`config.mk`:
```
export PLATFORM = asap7
export DESIGN_NAME = controlador_tamagotchi
export DESIGN_NICKNAME = d
export VERILOG_FILES = /design/src/rtl/tamagotchi_pkg.sv /design/src/rtl/gerador_tick.sv /design/src/rtl/controlador_tamagotchi.sv
export SDC_FILE = /design/constraint.sdc
export NUM_CORES = 1
export LEC_CHECK = 0
export BUFFER_PORTS_ARGS = -buffer_cell BUFx2_ASAP7_75t_R
export CORE_MARGIN = 0.5
export CORE_UTILIZATION = 45
export CORNER = WC
export CTS_CLUSTER_DIAMETER = 30
export DETAILED_ROUTE_END_ITERATION = 6
export HOLD_SLACK_MARGIN = 2.0
export PLACE_DENSITY = 0.75
export SLEW_MARGIN = 20
export SYNTH_ARGS = -nofsm -noshare
export SYNTH_HDL_FRONTEND = slang
export SYNTH_SLANG_ARGS = --single-unit
```
`constraint.sdc`:
```
# times in ps, capacitances in fF
create_clock -name clk -period 590 [get_ports clk]
set_input_delay 118 -clock clk [delete_from_list [all_inputs] [get_ports clk]]
set_output_delay 118 -clock clk [all_outputs]
set_load 1 [all_outputs]
```
`src/rtl/tamagotchi_pkg.sv`:
```
// Shared pet-state encodings and defaults for the Tamagotchi controller and animation blocks.
package tamagotchi_pkg;

    typedef enum logic [2:0] {
        IDLE          = 3'd0,
        DORMINDO      = 3'd1,
        ACORDANDO     = 3'd2,
        COMENDO       = 3'd3,
        LIMPANDO_BOCA = 3'd4,
        DANDO_AULA    = 3'd5,
        VOLTANDO      = 3'd6,
        MORTO         = 3'd7
    } estado_t;

    localparam int PASSO_REC_DEF = 2;

endpackage

```
`src/rtl/gerador_tick.sv`:
```
// Free-running game-tick divider: one-cycle strobe every TICK_DIV clk cycles after reset.
module gerador_tick #(
    parameter int TICK_DIV = 50_000_000
) (
    input  logic clk,
    input  logic rst,
    output logic tick
);

    localparam int CNT_W = $clog2(TICK_DIV);
    localparam logic [CNT_W-1:0] CNT_LAST = CNT_W'(TICK_DIV - 1);

    logic [CNT_W-1:0] cnt_q, cnt_d;
    logic             tick_q;
    logic             last;

    always_comb begin
        last  = (cnt_q == CNT_LAST);
        cnt_d = last ? '0 : cnt_q + 1'b1;
    end

    // Strobe is registered so it appears exactly TICK_DIV edges after reset release.
    always_ff @(posedge clk) begin
        if (rst) begin
            cnt_q  <= '0;
            tick_q <= 1'b0;
        end else begin
            cnt_q  <= cnt_d;
            tick_q <= last;
        end
    end

    assign tick = tick_q;

endmodule

```
`src/rtl/controlador_tamagotchi.sv`:
```
// Main pet controller: state FSM, saturating need counters, timed animation exits and death.
// Optional CONTROLADOR_AUTO_DESPERTAR_EN: pet wakes by itself once sono drains to 0.
module controlador_tamagotchi
    import tamagotchi_pkg::*;
#(
    parameter int STAT_W     = 8,
    parameter int TICK_DIV   = 50_000_000,
    parameter int ANIM_TICKS = 4,
    parameter int PASSO_REC  = PASSO_REC_DEF
) (
    input  logic              clk,
    input  logic              rst,
    input  logic              b1,
    input  logic              b2,
    output logic [2:0]        estado,
    output logic [STAT_W-1:0] fome,
    output logic [STAT_W-1:0] felicidade,
    output logic [STAT_W-1:0] sono,
    output logic              tick,
    output logic              morto
);

    localparam logic [STAT_W-1:0] STAT_MAX = '1;
    localparam logic [STAT_W-1:0] STEP     = STAT_W'(PASSO_REC);
    localparam logic [STAT_W-1:0] ONE      = STAT_W'(1);
    localparam int                ANIM_W   = $clog2(ANIM_TICKS + 1);
    localparam logic [ANIM_W-1:0] ANIM_LAST = ANIM_W'(ANIM_TICKS - 1);

    estado_t           state_q, state_d;
    logic [STAT_W-1:0] fome_q, fome_d;
    logic [STAT_W-1:0] sono_q, sono_d;
    logic [STAT_W-1:0] feli_q, feli_d;
    logic [ANIM_W-1:0] anim_q, anim_d;
    logic              is_anim;
    logic              anim_done;
    logic              dying;

    function automatic logic [STAT_W-1:0] sat_inc(input logic [STAT_W-1:0] v,
                                                  input logic [STAT_W-1:0] s);
        logic [STAT_W:0] sum;
        sum = {1'b0, v} + {1'b0, s};
        return sum[STAT_W] ? STAT_MAX : sum[STAT_W-1:0];
    endfunction

    function automatic logic [STAT_W-1:0] sat_dec(input logic [STAT_W-1:0] v,
                                                  input logic [STAT_W-1:0] s);
        return (v < s) ? '0 : v - s;
    endfunction

    gerador_tick #(.TICK_DIV(TICK_DIV)) u_gerador_tick (
        .clk  (clk),
        .rst  (rst),
        .tick (tick)
    );

    always_comb begin
        state_d   = state_q;
        fome_d    = fome_q;
        sono_d    = sono_q;
        feli_d    = feli_q;
        anim_d    = anim_q;
        is_anim   = (state_q == ACORDANDO) || (state_q == LIMPANDO_BOCA) || (state_q == VOLTANDO);
        anim_done = tick && (anim_q == ANIM_LAST);
        dying     = (fome_q == STAT_MAX) || (sono_q == STAT_MAX) || (feli_q == '0);

        if (state_q != MORTO) begin
            // Death outranks every button and animation exit.
            if (dying) begin
                state_d = MORTO;
            end else begin
                case (state_q)
                    IDLE: begin
                        if (b1 && b2)  state_d = DANDO_AULA;
                        else if (b1)   state_d = COMENDO;
                        else if (b2)   state_d = DORMINDO;
                    end
                    DORMINDO: begin
`ifdef CONTROLADOR_AUTO_DESPERTAR_EN
                        if (b2 || (sono_q == '0)) state_d = ACORDANDO;
`else
                        if (b2) state_d = ACORDANDO;
`endif
                    end
                    COMENDO:    if (b1) state_d = LIMPANDO_BOCA;
                    DANDO_AULA: if (b1 && b2) state_d = VOLTANDO;
                    ACORDANDO, LIMPANDO_BOCA, VOLTANDO: if (anim_done) state_d = IDLE;
                    default: ;
                endcase
            end

            // Counters follow the state held during the tick, not the one being entered.
            if (tick) begin
                fome_d = (state_q == COMENDO)    ? sat_dec(fome_q, STEP) : sat_inc(fome_q, ONE);
                sono_d = (state_q == DORMINDO)   ? sat_dec(sono_q, STEP) : sat_inc(sono_q, ONE);
                feli_d = (state_q == DANDO_AULA) ? sat_inc(feli_q, STEP) : sat_dec(feli_q, ONE);
            end
        end

        if (state_d != state_q)   anim_d = '0;
        else if (tick && is_anim) anim_d = anim_q + 1'b1;
    end

    always_ff @(posedge clk) begin
        if (rst) begin
            state_q <= IDLE;
            fome_q  <= '0;
            sono_q  <= '0;
            feli_q  <= STAT_MAX;
            anim_q  <= '0;
        end else begin
            state_q <= state_d;
            fome_q  <= fome_d;
            sono_q  <= sono_d;
            feli_q  <= feli_d;
            anim_q  <= anim_d;
        end
    end

    assign estado     = state_q;
    assign fome       = fome_q;
    assign sono       = sono_q;
    assign felicidade = feli_q;
    assign morto      = (state_q == MORTO);

endmodule

```
# Word level (Yosys, flattened, before mapping)
# Cells that the tools add are included.
[totals]
register_bits = 57
inputBits = 4
output_inout_bits = 29
[classes]
addsub = 8
order_cmp = 3
n_eq_ne = 13
muxes = 19
n_reduce_logical = 13
[op_table]
columns = ["cell", "count"]
rows = [
  ["$mux W8", 9],
  ["$mux W3", 9],
  ["$add A26 B1 Y26 const B", 1],
  ["$eq A26 B26 Y1 const B", 1],
  ["$add A8 B1 Y9 const B", 2],
  ["$eq A8 B8 Y1 const B", 2],
  ["$lt A8 B2 Y1 const B", 2],
  ["$sub A8 B2 Y8 const B", 2],
  ["$pmux W3 S5", 1],
  ["$eq A3 B3 Y1 const B", 4],
  ["$add A8 B2 Y9 const B", 1],
  ["$eq A3 B2 Y1 const B", 3],
  ["$logic_not A8 Y1", 1],
  ["$lt A8 B1 Y1 const B", 1],
  ["$sub A8 B1 Y8 const B", 1],
  ["$logic_or A1 B1 Y1", 4],
  ["$reduce_or A2 Y1", 2],
  ["$add A3 B1 Y3 const B", 1],
  ["$eq A3 B1 Y1 const B", 1],
  ["$logic_and A1 B1 Y1", 3],
  ["$logic_not A3 Y1", 1],
  ["$ne A3 B3 Y1", 1],
  ["$ne A3 B3 Y1 const B", 1],
  ["$reduce_or A3 Y1", 1],
  ["$reduce_and A2 Y1", 1],
]

# Longest topological paths before layout
# Gate-level depths: netlist of the first run.
[depth]
ltp_word = 8
depth_mapped = 8

# Modules after synthesis
# A second synthesis of the first run with hierarchy kept.
[unflattened]
cells_unflattened = 434
hier_area_um2 = 52.605
[modules_own_cells]
columns = ["module", "instances", "cells_each", "area_each_um2"]
rows = [
  ["controlador_tamagotchi", 1, 305, 34.628],
  ["gerador_tick", 1, 129, 17.977],
]

# Worst setup path before layout of the first run
# Ideal clock, no wire load.
[synth_timing]
kind = "reg-to-reg"
start = "register u_gerador_tick.cnt_q[0]"
end = "register u_gerador_tick.cnt_q[25]"
setup_time_ps = 27.6
arrival_time_ps = 533.7
setup_slack_ps = 28.6
path_stages_with_launch = 8
n_path_buf = 1
synth_period_minus_slack_ps = 561.4
path_cell_list = "DFFHQNx1 OR4x1 OR5x1 OR5x1 BUFx3 OR5x1 XOR2x2 AND2x4"
[synth_via]
elab_chain_cells = 2
word_cells_on_any_way = 3
[synth_rtl]
columns = ["item", "line_no", "text"]
rows = [
  ["start, declared", "gerador_tick.sv:13", "logic [CNT_W-1:0] cnt_q, cnt_d;"],
  ["start signal, assigned", "gerador_tick.sv:28", "cnt_q <= cnt_d;"],
  ["branches (longest 2 deep; another with $add A26 B1 Y26)", "--", ""],
]
# Parallel ways; which one is timed is not known.
# A chain may end at the register's enable or synchronous reset.

# Worst setup path in the final report of the first run
[layout_timing]
start = "register u_gerador_tick.cnt_q[2]"
end = "register u_gerador_tick.cnt_q[25]"
# Same word-level chain as after synthesis.

==> flow_metrics.tcl, run 1 <==
set metrics [dict create \
    status "finished, final reports clean" \
    yosysMostFrequentCell "DFFHQNx1" \
    ios 33 \
    seq_area_um2 16.62 \
    worstMarginPinSlew_ps 137.0 \
    core_um2 112.6 \
    synth_area_leaders "DFFHQNx1 32%, AO21x1 6.9%, AND3x1 6.1%, OA21x2 5.5%, NAND2x1 5.1%" \
    cts_max_level 3 \
    grt_use_total_pct 8.901 \
    cp_max_fo 7 \
    end_kind "flop" \
    synthCells 429 \
    syn_area_um2 51.92 \
    finalSetupTns_ps 0 \
    setup_viol 0 \
    start_util_pct 46.11 \
    rows 39 \
    post-cts-setup-buffers 0 \
    synth_largest_area_cell "DFFHQNx1" \
    drc 0 \
    cts_buffer_depth 2 \
    grt_pass1_vias 3723 \
    drive_above_1_share_pct 31.10 \
    critPathLaunch "u_gerador_tick.cnt_q[2]$_SDFF_PP0_" \
    cts_root_buf "BUFx4" \
    numCtsBuffers 9 \
    ys_ff_latch 57 \
    avgViaCountPerCell 7.366 \
    synth_cell_types 34 \
    cp.arrival_ps 621 \
    ys_seq_area_share_pct 32.01 \
    worst-setup-path-type "flop to flop" \
    peakVddDrop_uv 1817 \
    fill_cells 585 \
    wl_um 955 \
    grt_max_degree 20 \
    ant_nets 0 \
    routabilityCongestion 0.5522 \
    start_kind "flop" \
    clock_latency_ps 92 \
    antennaDiodeCount 0 \
    cts_tree "built" \
    cts_sinks 57 \
    vias 3985 \
    ys.flop_type "DFFHQNx1" \
    period_minus_slack_ps 549.0 \
    cts_repair_resize_count 0 \
    first_pass_iters 4 \
    crit_required_ps 662 \
    numPortBuffers 32 \
    syn-num-nets 433 \
    synth-async-reset-ratio_pct 0 \
    slew_headroom_pct 57.19 \
    fin_skew_ps 6.200 \
    dieArea_um2 137.9 \
    yosysWarnings 1 \
    hold_start "u_gerador_tick.cnt_q[15]$_SDFF_PP0_" \
    max_freq_mhz 1821 \
    syn_area_per_cell_um2 0.1210 \
    clk_pin_slew_ps 36 \
    dp_hpwl_um 680.3 \
    fp.dieH_um 11.74 \
    drv_cap 0 \
    yosys-top-cells-count "57 x DFFHQNx1, 41 x AO21x1, 37 x INVx1" \
    multiInputGateArea_um2 31.36 \
    overflow 0 \
    detail_route.wl_per_cell_um 1.765 \
    ctsHoldBuffers 0 \
    hold_path_class "flop to flop" \
    syn_to_final_growth_pct 11.57 \
    totalPowerFinal_w 0.0002094 \
    grt_pass1_wl_um 1622 \
    period_share_pct 93.06 \
    final_nets 462 \
    reg2reg_from "u_gerador_tick.cnt_q[2]$_SDFF_PP0_" \
    synth_top_area_share_pct 32.01 \
    p_leak_nw 817.0 \
    power_density_nw_per_um2 3615 \
    hold_violations 0 \
    drv_slew 0 \
    rsz0062_at_grt "false" \
    drtIter0Drc 127 \
    die_x_um 11.74 \
]
worst max-delay path, stage by stage (launching register included):
cell      delay, ps
DFFHQNx1         98
OR4x1            69
OR5x1            84
OR5x1           108
OR5x1            89
XOR2x2           56
AND2x4           26
metrics by stage:
stage          area, µm²  worst slack, ps  hold WS, ps  std cells  util (%)
2_1_floorplan      51.92            28.64        93.77        429         -
3_3_place_gp       55.45            51.42        97.18        525     49.25
3_5_place_dp       55.45            45.52        99.21        525     49.25
4_1_cts            57.93            43.75        99.38        541     51.45
5_1_grt            57.93            33.68        102.7        541     51.45
6_report           57.93            40.96        98.72        541     51.45
cell families (layout without fill, tap and decap cells):
logic type | Yosys count | after routing | synth area share (%)
AOI/OAI and AO/OA | 117 | 117 | 24.57
DFF | 57 | 57 | 32.01
and+or+nand+nor | 171 | 171 | 30.89
xor gates and xnor gates | 16 | 16 | 4.942
buffers and inverters | 68 | 102 | 7.582
cells in the final DEF (no fill, tap or decap), types with 16 or more instances in the layout:
cell type	synthesis	final
NAND2x1	30	30
OR4x1	16	16
NOR2x1	16	16
OAI21x1	16	16
AND3x1	36	36
OA21x2	28	28
AO21x1	41	41
DFFHQNx1	57	57
BUFx2	27	49
OR3x1	25	25
INVx1	37	37
report_power, final:
| group | internal, W | leakage, nW | switching (W) |
|---|---|---|---|
| clock network | 0.0000520 | 42.6 | 0.0000400 |
| logic | 0.0000101 | 623 | 0.0000129 |
| registers | 0.0000914 | 151 | 0.00000218 |
| total | 0.000154 | 817 | 0.0000550 |
per-layer routing:
metal  vias to the layer above  track usage, %  routed length [µm]
M1                        1580               -                   -
M2                        2155           20.77                 380
M3                         218           18.23                 485
M4                          32           2.548                  67
M5                           0           1.753                  21
M6                           0               0                   0
M7                           -               0                   0
worst paths after layout:
kind	endpoint	slack, ps	cells after the start
worst min-delay path	u_gerador_tick.cnt_q[15]$_SDFF_PP0_	99	2
worst min register to register	u_gerador_tick.cnt_q[15]$_SDFF_PP0_	99	2
worst max-delay path	u_gerador_tick.cnt_q[25]$_SDFF_PP0_	41	6
worst max register to register	u_gerador_tick.cnt_q[25]$_SDFF_PP0_	41	6
state kept, by name, indices dropped and copies added (netlist names):
name	cells
u_gerador_tick.cnt_q	26
felicidade	8
fome	8
sono	8
anim_q	3
estado	3
u_gerador_tick.tick	1
area by class of cell:
class                           count  area share, %
Multi-Input combinational cell    304          54.14
Tap cell                           78          3.927
Sequential cell                    57          28.69
Clock inverter                      5          1.183
Inverter                           37          2.794
Clock buffer                       11          3.096
Timing Repair Buffer               49          6.167
(Power assumes the default switching activity.)
==> inputs of run 2 (changes only) <==
--- a/config.mk
+++ b/config.mk
@@ -6,13 +6,13 @@
 export NUM_CORES = 1
 export LEC_CHECK = 0
 export BUFFER_PORTS_ARGS = -buffer_cell BUFx2_ASAP7_75t_R
-export CORE_MARGIN = 0.5
-export CORE_UTILIZATION = 45
+export CORE_UTILIZATION = 55
 export CORNER = WC
 export CTS_CLUSTER_DIAMETER = 30
 export DETAILED_ROUTE_END_ITERATION = 6
 export HOLD_SLACK_MARGIN = 2.0
-export PLACE_DENSITY = 0.75
+export PLACE_DENSITY = 0.86
+export SKIP_CTS_REPAIR_TIMING = 1
 export SLEW_MARGIN = 20
 export SYNTH_ARGS = -nofsm -noshare
 export SYNTH_HDL_FRONTEND = slang
==> flow_metrics.tcl, run 2 (synthesis results as in run 1) <==
set metrics [dict create \
    hold_violations 0 \
    p_sw_w 0.00005183 \
    core_um2 91.34 \
    final_common_cell "BUFx2" \
    finalSetupTns_ps 0 \
    final_nets 463 \
    detail_route.wl_per_cell_um 1.811 \
    overflow 0 \
    pwr-share-seq_pct 43.2 \
    clock_latency_ps 95 \
    cts_sinks 57 \
    drv_cap 0 \
    multiInputGateArea_um2 31.36 \
    numPortBuffers 32 \
    drv_slew 0 \
    ios 33 \
    max_freq_mhz 1809 \
    cp.arrival_ps 627 \
    p_leak_nw 823.4 \
    hold_start "rst" \
    seq_area_um2 16.62 \
    reg2reg_slack_ps 37 \
    hold_path_class "primary input to flop" \
    pwr-share-comb_pct 11.3 \
    drive_above_1_share_pct 31.25 \
    first_pass_iters 4 \
    routabilityCongestion 0.5341 \
    largest-register "u_gerador_tick.cnt_q" \
    crit_required_ps 664 \
    start_kind "flop" \
    pwr-share-clk_pct 45.5 \
    wl_um 967 \
    reg2reg_from "u_gerador_tick.cnt_q[2]$_SDFF_PP0_" \
    cts_root_buf "BUFx2" \
    period_minus_slack_ps 552.9 \
    p_int_w 0.0001627 \
    fin_util_pct 63.24 \
    drtIter0Drc 113 \
    status "finished, final reports clean" \
    rows 35 \
    grt_pass1_vias 3677 \
    syn_to_final_growth_pct 11.26 \
    avgViaCountPerCell 7.403 \
    cts_max_level 3 \
    power_density_nw_per_um2 3729 \
    period_share_pct 93.72 \
    layout_common_cells "59 x BUFx2, 57 x DFFHQNx1, 41 x AO21x1, 37 x INVx1, 36 x AND3x1" \
    start_util_pct 56.84 \
    setup_viol 0 \
    peakVddDrop_uv 1747 \
    largest_reg_flops 26 \
    grt_use_total_pct 8.765 \
    rsz0062_at_grt "false" \
    cts_buffer_depth 2 \
    critPathLaunch "u_gerador_tick.cnt_q[2]$_SDFF_PP0_" \
    worst-setup-path-type "flop to flop" \
    grt_max_degree 20 \
    fp.dieH_um 11.72 \
    end_kind "flop" \
    grt_pass1_wl_um 1602 \
    clk_pin_slew_ps 51 \
    cp_max_fo 7 \
    antennaDiodeCount 0 \
    worstMarginPinSlew_ps 161.9 \
    cts_tree "built" \
    vias 3953 \
    dp_hpwl_um 698.5 \
    p_sw_share_pct 24.06 \
    fin_skew_ps 10.10 \
    die_x_um 11.72 \
    numCtsBuffers 9 \
    slew_headroom_pct 49.40 \
    dieArea_um2 137.2 \
    fill_cells 462 \
    drc 0 \
    ant_nets 0 \
]
## run 2: changes by cell type in the layout (fill, tap and decap cells not counted), sizes merged
cell     change
INV          -2
BUF          +4
CKINVDC      -1
## run 2: power by group through the flow
stage / Combinational (W) / Clock (W) / Sequential [W]
4_1_cts: 0.0000241 / 0.0000983 / 0.0000930
3_5_place_dp: 0.0000240 / 0 / 0.0000969
5_1_grt: 0.0000254 / 0.000101 / 0.0000931
6_report: 0.0000243 / 0.0000980 / 0.0000931
2_1_floorplan: 0.0000209 / 0 / 0.0000961
3_3_place_gp: 0.0000237 / 0 / 0.0000969
## run 2: worst paths after layout
path,end,cells past startpoint
setup / recovery,u_gerador_tick.cnt_q[25]$_SDFF_PP0_,6
hold / removal,felicidade[7]$_SDFFE_PP1P_,3
setup reg to reg,u_gerador_tick.cnt_q[25]$_SDFF_PP0_,6
hold reg to reg,u_gerador_tick.cnt_q[15]$_SDFF_PP0_,2
## run 2: through the flow
step / setup WS (ps) / total power [W] / hold slack, ps / cells / instance area [µm²]
2_1_floorplan: 28.64 / 0.0001170 / 93.77 / 429 / 51.92
3_3_place_gp: 51.72 / 0.0001206 / 97.33 / 518 / 55.29
3_5_place_dp: 43.92 / 0.0001209 / 97.36 / 518 / 55.29
4_1_cts: 38.29 / 0.0002154 / 80.84 / 534 / 57.77
5_1_grt: 27.03 / 0.0002196 / 78.29 / 534 / 57.77
6_report: 37.08 / 0.0002154 / 85.78 / 534 / 57.77
## run 2: final cells by class
class,instances,share of cell area [%]
clock buffers,14,3.963
clock inverters,2,0.3281
inverters,37,2.802
multi-input cells,304,54.29
flip-flops and latches,57,28.77
well taps,70,3.534
repair buffers,50,6.310
## run 2: layer usage
layer	wire (µm)	vias up	GRT usage, %	part of all wire, %
M7	0	-	0	0
M6	0	0	0	0
M5	22	0	2.039	2.3
M4	88	32	2.381	9.1
M3	506	237	19.12	52
M2	350	2102	18.70	36
M1	-	1582	-	-
## run 2: worst max-delay path, cell delays in order, from the launching register on
cell and delay (ps):
DFFHQNx1 101, OR4x1 69, OR5x1 86, OR5x1 107, OR5x1 89, XOR2x2 57, AND2x4 26
==> inputs of run 3 (changes only) <==
--- a/config.mk
+++ b/config.mk
@@ -10,6 +10,7 @@
 export CORNER = WC
 export CTS_CLUSTER_DIAMETER = 30
 export DETAILED_ROUTE_END_ITERATION = 6
+export GPL_TIMING_DRIVEN = 0
 export HOLD_SLACK_MARGIN = 2.0
 export PLACE_DENSITY = 0.86
 export SKIP_CTS_REPAIR_TIMING = 1
==> flow_metrics.tcl, run 3 (synthesis results as in run 1) <==
set metrics [dict create \
    dp_hpwl_um 717.3 \
    cp_max_fo 7 \
    p_leak_nw 842.6 \
    hold_ws_ps 70.60 \
    die_x_um 11.72 \
    cp.arrival_ps 655 \
    pwr-share-clk_pct 42.0 \
    drv_slew 0 \
    drc 0 \
    end_kind "flop" \
    overflow 0 \
    reg2reg_from "u_gerador_tick.cnt_q[2]$_SDFF_PP0_" \
    critPathLaunch "u_gerador_tick.cnt_q[2]$_SDFF_PP0_" \
    hold_start "rst" \
    fin_skew_ps 9.096 \
    numPortBuffers 31 \
    p_sw_w 0.00005272 \
    numCtsBuffers 9 \
    crit_path_end "u_gerador_tick.cnt_q[25]$_SDFF_PP0_" \
    drtIter0Drc 133 \
    r2r_end "u_gerador_tick.cnt_q[25]$_SDFF_PP0_" \
    ant_nets 0 \
    start_kind "flop" \
    power_density_nw_per_um2 3471 \
    period_share_pct 98.53 \
    rsz0062_at_grt "false" \
    cts_max_level 3 \
    start_util_pct 56.84 \
    drv_cap 0 \
    reg2reg_slack_ps 9 \
    wl_um 1000 \
    max_freq_mhz 1720 \
    slew_headroom_pct 61.63 \
    dieArea_um2 137.2 \
    p_sw_share_pct 25.95 \
    cts_root_buf "BUFx2" \
    hold_path_class "primary input to flop" \
    cts_buffer_depth 2 \
    worst-setup-path-type "flop to flop" \
    layout_common_cells "71 x BUFx2, 57 x DFFHQNx1, 41 x AO21x1, 37 x INVx1, 36 x AND3x1" \
    use_m4_pct 2.293 \
    slowest_stage "DFFHQNx1" \
    drive_above_1_share_pct 33.40 \
    syn_to_final_growth_pct 12.75 \
    largest-register "u_gerador_tick.cnt_q" \
    largest_reg_flops 26 \
    grt_max_degree 12 \
    routabilityCongestion 0.5613 \
    clk_pin_slew_ps 53 \
    clock_latency_ps 95 \
    cp_common_cell "OR5x1" \
    gr-usage-m3_pct 18.67 \
    cp_cell_sequence "OR4x1, OR5x1, OR5x1, BUFx3, OR5x1, XOR2x2, AND2x4" \
    hold_violations 0 \
    ios 33 \
    period_minus_slack_ps 581.3 \
    fp.dieH_um 11.72 \
    rows 35 \
    first_pass_iters 4 \
    status "finished, final reports clean" \
    peakVddDrop_uv 1630 \
    detail_route.wl_per_cell_um 1.821 \
    cts_tree "built" \
    crit_required_ps 664 \
    p_int_w 0.0001496 \
    core_um2 91.34 \
    setup_viol 0 \
    pwr-share-seq_pct 45.3 \
    reg2reg_depth 7 \
    worstMarginPinSlew_ps 122.8 \
    grt_use_total_pct 9.073 \
    vias 4120 \
    antennaDiodeCount 0 \
    pwr-share-comb_pct 12.7 \
    avgViaCountPerCell 7.505 \
    use_m2_pct 20.68 \
    final_nets 478 \
    grt_pass1_vias 3766 \
    grt_pass1_wl_um 1653 \
    grt_most_used_layer "M2" \
    final_common_cell "BUFx2" \
    finalSetupTns_ps 0 \
    cts_sinks 57 \
    slowest_delay_ps 102 \
]
## run 3: changes by cell type in the layout (fill, tap and decap cells not counted)
| cell | before | now |
|---|---|---|
| BUFx2 | 59 | 71 |
| BUFx3 | 0 | 4 |
| BUFx24 | 3 | 2 |
| BUFx4f | 1 | 0 |
| INVx5 | 0 | 1 |
## run 3: worst max-delay path, delay by kind of cell, from the launching register on
kind          cells  cell delay [ps]
xor+xnor          1               57
buf+inv           1               40
simple gates      5              362
flops             1              102
## run 3: worst min path at each step
stage | end | cells past startpoint
2_1_floorplan | u_gerador_tick.cnt_q[15]$_SDFF_PP0_ | 2
3_3_place_gp | u_gerador_tick.cnt_q[3]$_SDFF_PP0_ | 2
3_5_place_dp | u_gerador_tick.cnt_q[15]$_SDFF_PP0_ | 2
4_1_cts | felicidade[0]$_SDFFE_PP1P_ | 2
5_1_grt | felicidade[0]$_SDFFE_PP1P_ | 2
6_report | felicidade[0]$_SDFFE_PP1P_ | 2
## run 3: power by group through the flow
stage / Sequential (W) / Combinational, W / Clock (W)
after floorplan: 0.0000961 / 0.0000209 / 0
after global placement: 0.0000961 / 0.0000247 / 0
after detailed placement: 0.0000962 / 0.0000249 / 0
after CTS: 0.0000922 / 0.0000251 / 0.0000852
after global routing: 0.0000922 / 0.0000268 / 0.0000882
final: 0.0000921 / 0.0000259 / 0.0000853
## run 3: area by class of cell
cell class                 count  area, µm²
fill                         481      32.81
multi-input combinational    304      31.36
sequential                    57      16.62
timing repair buffer          34      2.479
buffer                        31      2.318
tap                           70      2.041
clock buffer                  13      1.808
inverter                      37      1.618
clock inverter                 3     0.2916
## run 3: layer usage
layer / routed length (µm) / up-vias
M1: - / 1612
M2: 372 / 2246
M3: 516 / 231
M4: 90 / 31
M5: 21 / 0
M6: 0 / 0
M7: 0 / -
## run 3: stage by stage
step | setup slack, ps | cells | area, µm² | util [%] | power [W]
floorplan | 28.64 | 429 | 51.92 | - | 0.0001170
global route | 0.2841 | 549 | 58.54 | 64.09 | 0.0002073
CTS | 1.796 | 546 | 58.32 | 63.85 | 0.0002025
detailed placement | 3.891 | 530 | 56.22 | 61.55 | 0.0001211
global placement | 11.15 | 530 | 56.22 | 61.55 | 0.0001208
finish | 8.696 | 549 | 58.54 | 64.09 | 0.0002032
